File: config.mk
export PLATFORM = ihp-sg13g2
export DESIGN_NAME = writeback_stage
export DESIGN_NICKNAME = d
export VERILOG_FILES = /design/src/rtl/cpu_types_pkg.sv /design/src/rtl/load_ext.sv /design/src/rtl/writeback_stage.sv
export SDC_FILE = /design/constraint.sdc
export NUM_CORES = 1
export LEC_CHECK = 0
export BUFFER_PORTS_ARGS = -buffer_cell sg13g2_buf_4
export CORE_MARGIN = 25
export CORE_UTILIZATION = 35
export DETAILED_ROUTE_END_ITERATION = 6
export GPL_ROUTABILITY_DRIVEN = 1
export PLACE_DENSITY_LB_ADDON = 0.12
export SLEW_MARGIN = 20
export SYNTH_ARGS = -nofsm -noshare
export SYNTH_HDL_FRONTEND = slang
export SYNTH_HIERARCHICAL = 1
export SYNTH_SLANG_ARGS = --single-unit
export TNS_END_PERCENT = 1
File: constraint.sdc
create_clock -name CLK -period 1.3 [get_ports CLK]
set_clock_uncertainty 0.2 [all_clocks]
set_input_delay 0.26 -clock CLK [delete_from_list [all_inputs] [get_ports CLK]]
set_output_delay 0.26 -clock CLK [all_outputs]
set_load 0.005 [all_outputs]
File: src/rtl/cpu_types_pkg.sv
// ============================================================================
// cpu_types_pkg : shared datapath types for the pipelined MIPS core
// Revision 1.0 : initial release
// ============================================================================
`default_nettype none

package cpu_types_pkg;

    localparam int WORD_W = 32;
    localparam int REG_AW = 5;

    typedef logic [WORD_W-1:0] word_t;
    typedef logic [REG_AW-1:0] regbits_t;

    typedef enum logic [1:0] {
        WB_ALU  = 2'd0,
        WB_MEM  = 2'd1,
        WB_LINK = 2'd2,
        WB_RSVD = 2'd3
    } wbsrc_t;

    typedef enum logic [2:0] {
        LD_W  = 3'd0,
        LD_H  = 3'd1,
        LD_HU = 3'd2,
        LD_B  = 3'd3,
        LD_BU = 3'd4
    } ldtype_t;

endpackage

`default_nettype wire

File: src/rtl/load_ext.sv
// ============================================================================
// load_ext : big-endian byte/halfword extraction and sign/zero extension
// Revision 1.0 : initial release
// ============================================================================
`default_nettype none

module load_ext
    import cpu_types_pkg::*;
#(
    parameter int WORD_W = 32
) (
    input  logic [2:0]        ldtype,
    input  logic [1:0]        offset,
    input  logic [WORD_W-1:0] raw,
    output logic [WORD_W-1:0] ext
);

    logic [7:0]  w_byte;
    logic [15:0] w_half;

    // Offset 0 addresses the most significant byte.
    always_comb begin
        w_byte = 8'd0;
        case (offset)
            2'd0: w_byte = raw[WORD_W-1  -: 8];
            2'd1: w_byte = raw[WORD_W-9  -: 8];
            2'd2: w_byte = raw[WORD_W-17 -: 8];
            default: w_byte = raw[WORD_W-25 -: 8];
        endcase
    end

    assign w_half = offset[1] ? raw[15:0] : raw[WORD_W-1 -: 16];

    always_comb begin
        ext = raw;
        case (ldtype)
            LD_B:    ext = {{(WORD_W-8){w_byte[7]}}, w_byte};
            LD_BU:   ext = {{(WORD_W-8){1'b0}}, w_byte};
            LD_H:    ext = {{(WORD_W-16){w_half[15]}}, w_half};
            LD_HU:   ext = {{(WORD_W-16){1'b0}}, w_half};
            default: ext = raw;
        endcase
    end

endmodule

`default_nettype wire

File: src/rtl/writeback_stage.sv
// ============================================================================
// writeback_stage : MEM/WB latch, writeback mux, sticky halt, retire counter
// Revision 1.0 : initial release
// ============================================================================
`default_nettype none

module writeback_stage
    import cpu_types_pkg::*;
#(
    parameter int WORD_W = 32,
    parameter int REG_AW = 5,
    parameter int CNT_W  = 32
) (
    input  logic              CLK,
    input  logic              nRST,
    input  logic              stall,
    input  logic              flush,
    input  logic              mem_valid,
    input  logic              mem_regwrite,
    input  logic [REG_AW-1:0] mem_wsel,
    input  logic [1:0]        mem_wbsrc,
    input  logic [2:0]        mem_ldtype,
    input  logic [WORD_W-1:0] mem_alu,
    input  logic [WORD_W-1:0] mem_dload,
    input  logic [WORD_W-1:0] mem_pc4,
    input  logic              mem_halt,
    output logic              WEN,
    output logic [REG_AW-1:0] wsel,
    output logic [WORD_W-1:0] wdat,
    output logic              fwd_valid,
    output logic              halt,
    output logic [CNT_W-1:0]  retired
);

    logic              r_valid;
    logic              r_regwrite;
    logic [REG_AW-1:0] r_wsel;
    logic [1:0]        r_wbsrc;
    logic [2:0]        r_ldtype;
    logic [WORD_W-1:0] r_alu;
    logic [WORD_W-1:0] r_dload;
    logic [WORD_W-1:0] r_pc4;
    logic              r_halt_instr;
    logic              r_halt;
    logic [CNT_W-1:0]  r_retired;
    logic [WORD_W-1:0] w_load;

    // Stall outranks flush; only the qualifying bits are cleared on flush.
    always_ff @(posedge CLK) begin
        if (!nRST) begin
            r_valid      <= 1'b0;
            r_regwrite   <= 1'b0;
            r_wsel       <= '0;
            r_wbsrc      <= '0;
            r_ldtype     <= '0;
            r_alu        <= '0;
            r_dload      <= '0;
            r_pc4        <= '0;
            r_halt_instr <= 1'b0;
        end else if (!stall) begin
            if (flush) begin
                r_valid      <= 1'b0;
                r_regwrite   <= 1'b0;
                r_halt_instr <= 1'b0;
            end else begin
                r_valid      <= mem_valid;
                r_regwrite   <= mem_regwrite;
                r_wsel       <= mem_wsel;
                r_wbsrc      <= mem_wbsrc;
                r_ldtype     <= mem_ldtype;
                r_alu        <= mem_alu;
                r_dload      <= mem_dload;
                r_pc4        <= mem_pc4;
                r_halt_instr <= mem_halt;
            end
        end
    end

    // The halt instruction itself retires, since r_halt is still clear then.
    always_ff @(posedge CLK) begin
        if (!nRST) begin
            r_halt    <= 1'b0;
            r_retired <= '0;
        end else if (!stall) begin
            if (r_valid && !r_halt) begin
                r_retired <= r_retired + CNT_W'(1);
            end
            if (r_valid && r_halt_instr) begin
                r_halt <= 1'b1;
            end
        end
    end

    load_ext #(
        .WORD_W (WORD_W)
    ) u_load_ext (
        .ldtype (r_ldtype),
        .offset (r_alu[1:0]),
        .raw    (r_dload),
        .ext    (w_load)
    );

    always_comb begin
        wdat = '0;
        case (r_wbsrc)
            WB_ALU:  wdat = r_alu;
            WB_MEM:  wdat = w_load;
            WB_LINK: wdat = r_pc4;
            default: wdat = '0;
        endcase
    end

    assign WEN       = r_valid & r_regwrite & (r_wsel != '0) & ~r_halt;
    assign wsel      = r_wsel;
    assign fwd_valid = WEN;
    assign halt      = r_halt;
    assign retired   = r_retired;

endmodule

`default_nettype wire
Yosys cells after proc, flatten, opt, wreduce, memory -nomap -nowiden. Index checks and enable logic that the tools add are counted.

Register bits: 142. Input bits: 113. Output and inout port bits: 72. Word-level logic and storage cells: 42.

$add $sub $neg: 1. Bitwise operators: 6. Reductions and logical operators: 9. Eq/ne operators: 8. Mux-type cells: 7.

Operators by type and width (number): 32-bit case mux with 4 select lines (1); 32-bit case mux with 3 select lines (1); 32-bit by 1-bit adder with 32-bit output, second input constant (1); 8-bit case mux with 3 select lines (1); 16-bit 2-to-1 mux (1); 3-bit by 2-bit == test with 1-bit output, second input constant (2); 2-bit AND reduction (3); 5-bit nonzero test (1); 2-bit by 1-bit == test with 1-bit output, second input constant (2); 2-bit == test, second input constant (2); 2-bit zero test (2); 1-bit bitwise AND (3); 3-bit by 1-bit == test with 1-bit output, second input constant (1); 3-bit == test, second input constant (1); 1-bit 2-to-1 mux (3); 1-bit NOT (3); 1-bit logical AND (2); 1-bit zero test (1).

Depth between registers and ports, before layout. Gate-level depths: netlist (run 1).

Depth in word-level cells: 4. Depth in mapped cells: 10. Mapped depth without buffers: 7.

Modules after synthesis. Netlist (run 1), hierarchy kept.

Modules (own cells, without submodules): writeback_stage (seq. area each 6956.4 µm², times used 1, area an instance 12782.3 µm², cells each 788); load_ext (seq. area each 0.0 µm², times used 1, area an instance 1917.3 µm², cells each 192).

Worst setup path after synthesis (run 1). No wires, ideal clock.

Kind: flip-flop to output port. From: register r_alu[0]. To: output wdat[24]. Data required time: 0.840 ns. Data arrival time: 1.014 ns. Stages on the path, launching flop included: 10. Setup slack: -0.174 ns. Path buffers: 3. Path through: dfrbpq_1 > buf_4 > a21oi_1 > o21ai_1 > buf_2 > buf_8 > a21oi_1 > o21ai_1 > a21oi_1 > o21ai_1.

Longest elaborated chain between the ends: 4. Elaborated cells between the ends (all ways): 6. Classes of those cells: 2 x eq/ne; 3 x mux; 1 x reduce/logical.

Ends and longest elaborated chain: start: declaration (line writeback_stage.sv:40) `logic [WORD_W-1:0] r_alu;`; start signal: assignment (line writeback_stage.sv:71) `r_alu <= mem_alu;`; 2-bit == test (tied with other cells) (line load_ext.sv:24) `case (offset)`; 8-bit case mux with 3 select lines * (line load_ext.sv:24); 32-bit case mux with 4 select lines * (line load_ext.sv:36) `case (ldtype)`; via w_load[24] (line writeback_stage.sv:46) `logic [WORD_W-1:0] w_load;`; 32-bit case mux with 3 select lines * (line writeback_stage.sv:105) `case (r_wbsrc)`; end: declaration (line writeback_stage.sv:29) `output logic [WORD_W-1:0] wdat,`.

The timed path passes the listed nets; every way through them passes the cells marked *.

Final worst setup path (run 1).
From: register r_ldtype[1]. To: output wdat[23].

Longest elaborated chain between the ends: 3. Elaborated cells between the ends (all ways): 6. Classes of those cells: 4 x eq/ne; 2 x mux.

Ends and longest elaborated chain: start: declaration (line writeback_stage.sv:39) `logic [2:0] r_ldtype;`; start signal: assignment (line writeback_stage.sv:70) `r_ldtype <= mem_ldtype;`; 3-bit by 2-bit == test with 1-bit output (tied with other cells) (line load_ext.sv:36); 32-bit case mux with 4 select lines * (line load_ext.sv:36); via w_load[23] (line writeback_stage.sv:46); 32-bit case mux with 3 select lines * (line writeback_stage.sv:105).

Marks and branches as above.

==> results.md, run 1 <==
- Max-fanout violation count: 1
- Via density: 5.286
- Setup crit start kind: register
- Latest clock arrival within the worst-skew pair: between 300 and 400 ps
- Nets@finish: between 1500 and 2000
- Hold Vio Cnt, Final: 0
- GR Overflow Total: 0
- Most frequent cell after synthesis: a21oi_1
- Routability cong.: around 0.54
- Total track usage: 8.538%
- Top Ports: 185
- Initial antenna violation count: 0
- Synthesized area: between 10000 and 15000 um2
- Max Slew Vio Count: 0
- Area Overhead vs Synth: 61.94%
- PortBufs: ~180
- HP Class: in -> reg
- Clk Tree Root Cell: buf_8
- H-Tree Level Count: 5
- Total power draw: 0.01283 W
- Area contributors post-synth: dfrbpq_1, a21oi_1, o21ai_1
- Die area: around 65000 um2
- Synth cell count leaders: a21oi_1, o21ai_1, nand2_1
- Vias: just under 9000
- Setup crit start: r_ldtype[1]
- Minimum hold slack: between 40 and 50 ps
- Post-synth top flop: dfrbpq_1
- Min cycle time layout: 2126 ps
- Slew @ Worst Pin: ~220 ps
- Worst rel slew slack: about nine tenths
- XOR/XNOR Fraction of Synth Area: 2.962%
- Failing checks: max-fanout violations, negative setup slack
- Fin worst setup slack: -826.2 ps
- Area occupied by registers: 6969 um2
- Yosys warns: 4
- Dpl cells: between 1000 and 1500
- Clock tree sinks: roughly 140
- Critical Path Max Stage Delay: between 200 and 250 ps
- Share of the synthesized area in the top cell type: 47.32%
- Yosys top cell by area: dfrbpq_1
- # Taps: 0
- Mean routed wirelength per cell: ~25 um
- Most used cell, CP: o21ai_1
- Number of buffers created by CTS: 49
- Design area: about 24000 um2
- Period utilization: 163.6%
- First-pass GRT wire length: 63140 um
- Mux cell area share after synthesis: 2.999%
- Max stage delay cell, worst path: dfrbpq_2
- Post-synthesis simple-gate area fraction: between 15 and 20%
- Initial Util: roughly 36%
- Drt total wl: between 40000 and 50000 um
- Worst Setup EP: wdat[23]
- RR Startpoint: retired[20]
- Post-route ant nets: 0
- Post-synth cell types: 38
- Die W: approximately 250 um
- Worst VDD drop: approximately 7.0 mV
- CP max FO: 8
- Starting DRT DRC Count: ~380
- Dpl hpwl: ~34000 um
- CP endpoint kind: output pin
- Cells after synthesis: 980
- Post-synthesis compound-gate area fraction: 22.90%
- DRT Pass-1 Iters: 5
- FF+latch count, synth: 142
- Max-Cap Viols: 0
- RR Endpoint: retired[30]
- Run status: finished, violations left
- CORE AREA: roughly 41000 um2
- Crit Path Class: reg -> out
- Syn_area_per_cell: between 15 and 20 um2
- Number of cell rows: 53
- Leakage: about 1300 nW
- Dpl ws: -450.7 ps
- Filler cells: approximately 2200
- DRC errors left: 0
- PD cells: roughly 540 nW/um2
- R2R Setup Slk: -60 ps
- Clk buf depth: 3
- Share of layout cells above drive strength 1: between 20% and 30%
- Largest net degree at the start of global routing: 17
- Final cell count without fillers: 1660
- Main combinational cell family by area after synthesis: compound AO/OA/AOI/OAI gates
- Critical path arrival: 1670 ps
- CP cell instances: buf_2, nand4_1, o21ai_1, buf_4, buf_8, a21oi_1, o21ai_1, a21oi_1, o21ai_1, buf_4
- Register-to-Register Path Depth: 6
- Number of global-route vias before repair: around 9100
- Multi-input logic area: ~7000 um2
- RSZ-0062 raised after global routing: true
- Die height: 254.9 um
- Worst endpoint required time: around 840 ps
- Seq/Total Area, Yosys: between 40% and 50%
- Fmax: between 400 and 500 MHz
- ANT cells: 0
- CTS tree: built
- Clk slew on worst S/H paths: roughly 30 ps
- Final Setup Violations: 49
- Placement-stage cell area: a little over 20000 um2
==> metal layers <==
| metal | wire length (um) | track usage [%] | part of all wire, % | up-vias |
|---|---|---|---|---|
| Metal5 | 0 | 0 | 0 | - |
| Metal4 | 1317 | 0.1199 | 3.1 | 0 |
| Metal3 | 18050 | 12.99 | 43 | 146 |
| Metal2 | 22850 | 22.00 | 54 | 3911 |
| Metal1 | - | - | - | 4717 |
==> layout make-up <==
| type | count | share of cell area, % |
|---|---|---|
| Clock buffer | 49 | 6.319 |
| Inverter | 11 | 0.2591 |
| Tie cell | 142 | 4.329 |
| Timing Repair Buffer | 564 | 30.00 |
| Multi-Input combinational cell | 738 | 29.50 |
| Sequential cell | 142 | 29.28 |
| Clock inverter | 14 | 0.3201 |
==> stage by stage <==
step	utilization, %	setup TNS, ps
floorplan	-	-5598
global placement	49.33	-20580
detailed placement	49.36	-21020
CTS	57.94	-25790
global route	58.11	-31970
finish	58.11	-25230
==> how the worst min path moves through the flow <==
stage	end	slack [ps]	startpoint	cells after the start
final	r_pc4[7]	40	flush	4
after global placement	r_alu[5]	90	r_alu[5]	2
after CTS	r_pc4[7]	30	flush	4
after global routing	r_ldtype[0]	50	flush	5
after floorplan	r_alu[10]	80	r_alu[10]	2
after detailed placement	r_alu[31]	90	r_alu[31]	2
==> cell usage in the layout (no fill, tap or decap), types with 4 or more instances in the layout <==
master / instances
buf_4: 195
a21oi_1: 169
o21ai_1: 162
buf_1: 157
nand2_1: 152
tiehi: 142
dfrbpq_1: 135
dlygate4sd3_1: 111
buf_2: 72
buf_8: 61
nor2_1: 54
nor2b_1: 34
inv_1: 24
xor2_1: 24
nand4_1: 19
mux2_1: 18
and2_1: 17
a22oi_1: 17
buf_16: 17
nand3_1: 11
a21oi_2: 7
dfrbpq_2: 7
xnor2_1: 6
a21o_1: 6
nand2_2: 5
nor4_2: 4
nor2b_2: 4
or3_1: 4
nor4_1: 4
==> timing repair <==
item	in CTS	in global routing
setup buffers	4	0
endpoints found under the hold margin	109	0
hold buffers	111	0
gates resized for setup	18	23
setup endpoints to repair	55	73
pin swaps	30	21
==> critical path, delay by kind of cell (launching register included) <==
family,cells,cell delay [ps]
AO/OA/AOI/OAI,5,460
AND/OR/NAND/NOR,1,120
flip-flops,1,220
buffers and inverters,4,490
==> cells by family after synthesis <==
logic type / Yosys count
AND/OR/NAND/NOR: 324
flip-flops: 142
XOR/XNOR: 30
buffers and inverters: 99
AO/OA/AOI/OAI: 363
multiplexers: 21
other: 1
==> power by group <==
part | total [W] | internal, W | switching [W]
logic | 0.00135 | 0.000747 | 0.000599
clock network | 0.00532 | 0.00368 | 0.00164
registers | 0.00617 | 0.00610 | 0.0000684
==> sequential cells by signal, indices dropped and copies added, names as in the netlist <==
signal	cells
halt	1
r_alu	32
r_dload	32
r_halt_instr	1
r_ldtype	3
r_pc4	32
r_regwrite	1
r_valid	1
r_wbsrc	2
retired	32
wsel	5
Note: power is estimated with default switching activity, not from simulation.
==> run 2: changes to the inputs <==
- ABC_AREA: not set -> 1
==> run 2 against run 1 <==
Net effect: the flow still finishes with violations (max-fanout violations, negative setup slack); combinational power grew 10%; count of clock-buffer cells in the layout is the same; design area shrank 3.9%; routed wire length is 9.8% lower.
==> results.md, run 2 <==
- Post-synth top flop: dfrbpq_1
- Clock tree sinks: 142 (unchanged)
- Failing checks: max-fanout violations, negative setup slack
- DRT Pass-1 Iters: 4 (-1)
- Design area: 22890 um2 (-3.9%)
- Number of buffers created by CTS: 49 (unchanged)
- Synthesized area: 13630 um2 (-7.3%)
- Post-synth cell types: 28 (-26%)
- Critical path arrival: 1530 ps (-140 ps)
- Number of global-route vias before repair: 8758 (-3.8%)
- Setup crit start kind: register
- Via density: 4.883 (-7.6%)
- Die height: 247.3 um (-3.0%)
- Worst endpoint required time: 840 ps (about the same)
- Worst VDD drop: 17.59 mV (+150%)
- PortBufs: 184 (unchanged)
- Minimum hold slack: 33.08 ps (-7.010 ps)
- Synth cell count leaders: nand2_1, inv_1, dfrbpq_1
- Vias: 8027 (-8.5%)
- Initial Util: 35.92% (about the same)
- Nets@finish: 1745 (-0.91%)
- Post-route ant nets: 0 (unchanged)
- Largest net degree at the start of global routing: 17 (unchanged)
- H-Tree Level Count: 5 (unchanged)
- Initial antenna violation count: 0 (unchanged)
- Top Ports: 185 (unchanged)
- First-pass GRT wire length: 58400 um (-7.5%)
- Most frequent cell after synthesis: nand2_1
- GR Overflow Total: 0 (unchanged)
- Most frequent cells in the layout: buf_4, inv_1, nand2_1
- Share of layout cells above drive strength 1: 23.24% (+0.34 points)
- Max Slew Vio Count: 0 (unchanged)
- Total track usage: 8.289% (-0.25 points)
- # Taps: 0 (unchanged)
- Syn_area_per_cell: 14.06 um2 (-6.3%)
- Cells after synthesis: 969 (-1.1%)
- Latest clock arrival within the worst-skew pair: 370 ps (about the same)
- Seq/Total Area, Yosys: 51.05% (+3.7 points)
- Yosys top cell by area: dfrbpq_1
- Fmax: 501.9 MHz (+6.7%)
- CTS tree: built
- CP endpoint kind: output pin
- Run status: finished, violations left
- Final Setup Violations: 58 (+18%)
- Placement-stage cell area: 19190 um2 (-5.1%)
- Leakage: 1130 nW (-11%)
- Dpl cells: 1467 (-1.0%)
- Yosys warns: 4 (unchanged)
- CP max FO: 6 (-2)
- Drt total wl: 38100 um (-9.8%)
- Most common cell after layout, fill and taps aside: buf_4
- Max-fanout violation count: 1 (unchanged)
- HP Class: in -> reg
- Share of the synthesized area in the top cell type: 51.05% (+3.7 points)
- Min cycle time layout: 1992 ps (-133.9 ps)
- Final cell count without fillers: 1644 (-0.96%)
- Starting DRT DRC Count: 400 (+5.0%)
- Crit Path Class: reg -> out
- Max-Cap Viols: 0 (unchanged)
- Number of cell rows: 51 (-3.8%)
- Mean routed wirelength per cell: 23.17 um (-8.9%)
- Slew @ Worst Pin: 192.9 ps (-28.11 ps)
- CORE AREA: 37940 um2 (-7.4%)
- Period utilization: 153.3% (-10 points)
- Clk Tree Root Cell: buf_8
- Fin worst setup slack: -692.3 ps (+133.9 ps)
- Dpl hpwl: 30500 um (-9.7%)
- Die W: 247.3 um (-3.0%)
- Clk slew on worst S/H paths: 30 ps (about the same)
- PD cells: 571.1 nW/um2 (+5.9%)
- Routability cong.: 0.5423 (-0.11%)
- Hold Vio Cnt, Final: 0 (unchanged)
- Worst rel slew slack: 92.31% (+1.1 points)
- ANT cells: 0 (unchanged)
- Die area: 61160 um2 (-5.9%)
- Area contributors post-synth: dfrbpq_1, nand2_1, o21ai_1
- DRC errors left: 0 (unchanged)
- Area Overhead vs Synth: 67.95%
- Clk buf depth: 3 (unchanged)
- FF+latch count, synth: 142 (unchanged)
- RSZ-0062 raised after global routing: true
## run 2: cell count changes after synthesis, sizes merged, moves of 18 or more
| cell | delta |
|---|---|
| inv | +137 |
| a21oi | -63 |
| nand3 | +63 |
| o21ai | -43 |
| nor3 | +34 |
| buf | -27 |
| xor2 | -23 |
| nand2 | +18 |
| nor2b | -18 |
## run 2: final timing paths
check                end  cells after the start  slack, ps         start
max reg2reg  retired[28]                     13       -690       r_valid
min reg2reg         halt                      2        110  r_halt_instr
max              wdat[8]                      9       -690      r_alu[1]
min           retired[0]                      5         30         stall
## run 2: critical path: stages, from the launching register on
cell and delay (ps):
dfrbpq_2 210, xnor2_1 160, nor2b_2 160, nor2_2 50, nand2b_2 80, buf_8 100, nand3_1 100, nand2_1 70
nand3_1 130, buf_4 120
## run 2: kinds of logic (layout without fill, tap and decap cells)
kind of cell | count (synthesis) | after routing | synth area share, %
AND/OR/NAND/NOR | 372 | 372 | 22.42
AO/OA/AOI/OAI | 238 | 238 | 15.96
buffers and inverters | 209 | 743 | 9.627
flip-flops | 142 | 142 | 51.05
multiplexers | 5 | 5 | 0.6658
XOR/XNOR | 2 | 2 | 0.2131
other | 1 | 142 | 0.05326
## run 2: layout make-up
class	instances	area [um2]
clock inverter	14	76.20
clock buffer	49	1504
timing repair buffer	532	6982
fill	2061	15050
tie	142	1031
inverter	148	814.7
multi-input combinational	617	5512
sequential	142	6965
## run 2: layer usage
layer   routed length, um  vias up  GRT usage, %
Metal3              18240       74         14.40
Metal4                447        0        0.1125
Metal2              19400     3512         19.09
Metal5                  0        -             0
Metal1                  -     4441             -
## run 2: what timing repair did
action / in CTS / in global routing
setup endpoints to repair: 59 / 68
hold buffers: 113 / 0
cloned: 0 / 0
hold endpoints to repair: 110 / 0
setup buffers: 0 / 1
pin swaps: 34 / 7
resized for setup: 45 / 20
## run 2: through the flow
stage | setup TNS [ps] | worst slack [ps] | utilization, % | total power (W)
floorplan | -11740 | -586.6 | - | 0.006784
global placement | -25630 | -730.8 | 50.59 | 0.007526
detailed placement | -27940 | -782.8 | 50.59 | 0.007532
CTS | -30400 | -715.1 | 60.11 | 0.01313
global route | -37350 | -851.5 | 60.32 | 0.01354
finish | -29730 | -692.3 | 60.32 | 0.01307
## run 2: where the power goes
part	internal (W)	total, W	switching, W
logic	0.000830	0.00149	0.000663
registers	0.00617	0.00625	0.0000799
clock network	0.00368	0.00533	0.00165
total	0.0107	0.0131	0.00239
==> run 3: changes to the inputs <==
- PLACE_DENSITY_LB_ADDON: 0.12 -> 0.08
==> run 3 against run 2 <==
Net effect: the flow still finishes with violations (max-fanout violations, negative setup slack); design area grew 0.11%; core utilization is 0.067 points higher; combinational power barely moved; critical path type unchanged; highest routed layer is now Metal5; count of clock-buffer cells in the layout is the same; global-route usage up 0.13 points; critical path depth unchanged; largest power group unchanged.
==> results.md, run 3 (synthesis results as in run 2) <==
- Latest clock arrival within the worst-skew pair: 370 ps (about the same)
- RSZ-0062 raised after global routing: true
- Final Setup Violations: 55 (-5.2%)
- Die area: 61160 um2 (unchanged)
- Via density: 4.882 (about the same)
- Number of cell rows: 51 (unchanged)
- RR Startpoint: r_valid
- PortBufs: 184 (unchanged)
- Max-Cap Viols: 0 (unchanged)
- Leakage: 1124 nW (-0.50%)
- Routability cong.: 0.5367 (-1.0%)
- Drt total wl: 38710 um (+1.6%)
- Crit Path Class: reg -> out
- Max-fanout violation count: 1 (unchanged)
- Worst VDD drop: 16.91 mV (-3.9%)
- Number of buffers created by CTS: 49 (unchanged)
- Share of layout cells above drive strength 1: 24.14% (+0.90 points)
- GR Overflow Total: 0 (unchanged)
- PD cells: 569.3 nW/um2 (-0.32%)
- Min cycle time layout: 2010 ps (+17.43 ps)
- CORE AREA: 37940 um2 (unchanged)
- Vias: 8090 (+0.78%)
- Clk slew on worst S/H paths: 20 ps (about the same)
- Worst endpoint required time: 840 ps (about the same)
- Total track usage: 8.421% (+0.13 points)
- Dpl hpwl: 30880 um (+1.3%)
- CTS tree: built
- R2R Setup Slk: -680 ps (about the same)
- Dpl ws: -813.2 ps (-30.41 ps)
- Number of global-route vias before repair: 8726 (-0.37%)
- Post-route ant nets: 0 (unchanged)
- Top Ports: 185 (unchanged)
- Slew @ Worst Pin: 208.8 ps (+15.87 ps)
- Comb pwr share: 11.4% (about the same)
- HP Class: in -> reg
- Critical path arrival: 1550 ps (+20 ps)
- Starting DRT DRC Count: 302 (-25%)
- Die height: 247.3 um (unchanged)
- RR Endpoint: retired[28]
- Fmax: 497.6 MHz (-0.87%)
- Hold Path Origin: stall
- # Taps: 0 (unchanged)
- Area Overhead vs Synth: 68.14%
- Fin worst setup slack: -709.8 ps (-17.43 ps)
- Mean routed wirelength per cell: 23.36 um (+0.83%)
- Setup crit start kind: register
- First-pass GRT wire length: 58840 um (+0.75%)
- P_sw: 0.002372 W (-0.78%)
- Nets@finish: 1758 (+0.74%)
- DRC errors left: 0 (unchanged)
- Hold depth: 5 (unchanged)
- Sw Share: 18.18% (-0.10 points)
- Initial antenna violation count: 0 (unchanged)
- Hold Vio Cnt, Final: 0 (unchanged)
- CP max FO: 5 (-1)
- Max Slew Vio Count: 0 (unchanged)
- Die W: 247.3 um (unchanged)
- Largest net degree at the start of global routing: 17 (unchanged)
- Initial Util: 35.92% (unchanged)
- Clock tree sinks: 142 (unchanged)
- Most common cell after layout, fill and taps aside: buf_4
- Clk buf depth: 3 (unchanged)
- Filler cells: 2066 (+0.24%)
- Clk Tree Root Cell: buf_8
- H-Tree Level Count: 5 (unchanged)
- Worst rel slew slack: 91.67% (-0.63 points)
- ANT cells: 0 (unchanged)
- Hold EP: retired[0]
- Failing checks: max-fanout violations, negative setup slack
- Register-to-Register Path Depth: 14 (+1)
- CP endpoint kind: output pin
- Run status: finished, violations left
- Most frequent cells in the layout: buf_4, inv_1, nand2_1
- DRT Pass-1 Iters: 4 (unchanged)
- Internal power: 0.01067 W (about the same)
- Final cell utilization of the core: 60.39% (+0.067 points)
- Clock share of power: 40.6% (-0.2 points)
- Period utilization: 154.6% (+1.3 points)
- Sequential share of power: 48.0% (+0.2 points)
-- run 3: changes by cell type in the layout (fill, tap and decap cells not counted), moves of 4 or more --
cell and delta:
buf_2 +18, buf_8 -9, nor3_2 +4, nor3_1 -4
-- run 3: worst max-delay path, cell delays in order (launching register included) --
cell and delay (ps):
dfrbpq_2 210, xnor2_1 160, buf_2 150, buf_1 90
o21ai_1 70, nand2_1 40, nand3_1 120, nand2_1 80
nand3_1 140, buf_4 120
-- run 3: cell type report --
cell class / instances / area, um2 / area share [%]
Sequential cell: 142 / 6967 / 30.41
Inverter: 148 / 820.1 / 3.580
Clock buffer: 49 / 1504 / 6.565
Clock inverter: 14 / 76.20 / 0.3326
Tie cell: 142 / 1031 / 4.498
Multi-Input combinational cell: 617 / 5528 / 24.13
Timing Repair Buffer: 545 / 6984 / 30.48
-- run 3: routing by layer --
metal,GRT usage [%],routed length (um),up-vias
Metal5,0,21,-
Metal4,0.06326,393,4
Metal3,14.55,18130,83
Metal2,19.55,20170,3537
Metal1,-,-,4466
-- run 3: stage by stage --
| stage | total power, W | area [um2] | hold slack (ps) | cells | setup TNS [ps] |
|---|---|---|---|---|---|
| 3_5_place_dp | 0.007520 | 19160 | 97.46 | 1476 | -36870 |
| 4_1_cts | 0.01309 | 22780 | 18.35 | 1656 | -30330 |
| 5_1_grt | 0.01350 | 22910 | 12.93 | 1657 | -39510 |
| 6_report | 0.01304 | 22910 | 27.92 | 1657 | -29160 |
| 3_3_place_gp | 0.007514 | 19160 | 92.83 | 1476 | -38020 |
| 2_1_floorplan | 0.006784 | 14650 | 82.97 | 1110 | -11740 |
-- run 3: repair_timing --
action / in CTS / in global routing
setup endpoints to repair: 60 / 72
hold buffers: 113 / 0
setup buffers: 4 / 1
endpoints found under the hold margin: 111 / 0
resized for setup: 50 / 37
pin swaps: 15 / 16
-- run 3: how the worst max path moves through the flow --
stage	start	endpoint
global placement	stall	retired[28]
CTS	r_alu[1]	wdat[4]
floorplan	stall	retired[31]
detailed placement	stall	retired[31]
global route	r_valid	retired[31]
finish	r_alu[1]	wdat[5]
-- run 3: power groups by stage --
stage	registers (W)	logic, W	clock network, W
final	0.00625	0.00149	0.00530
after global routing	0.00627	0.00163	0.00560
after CTS	0.00625	0.00148	0.00536
after detailed placement	0.00630	0.00122	0
after global placement	0.00629	0.00122	0
after floorplan	0.00627	0.000511	0
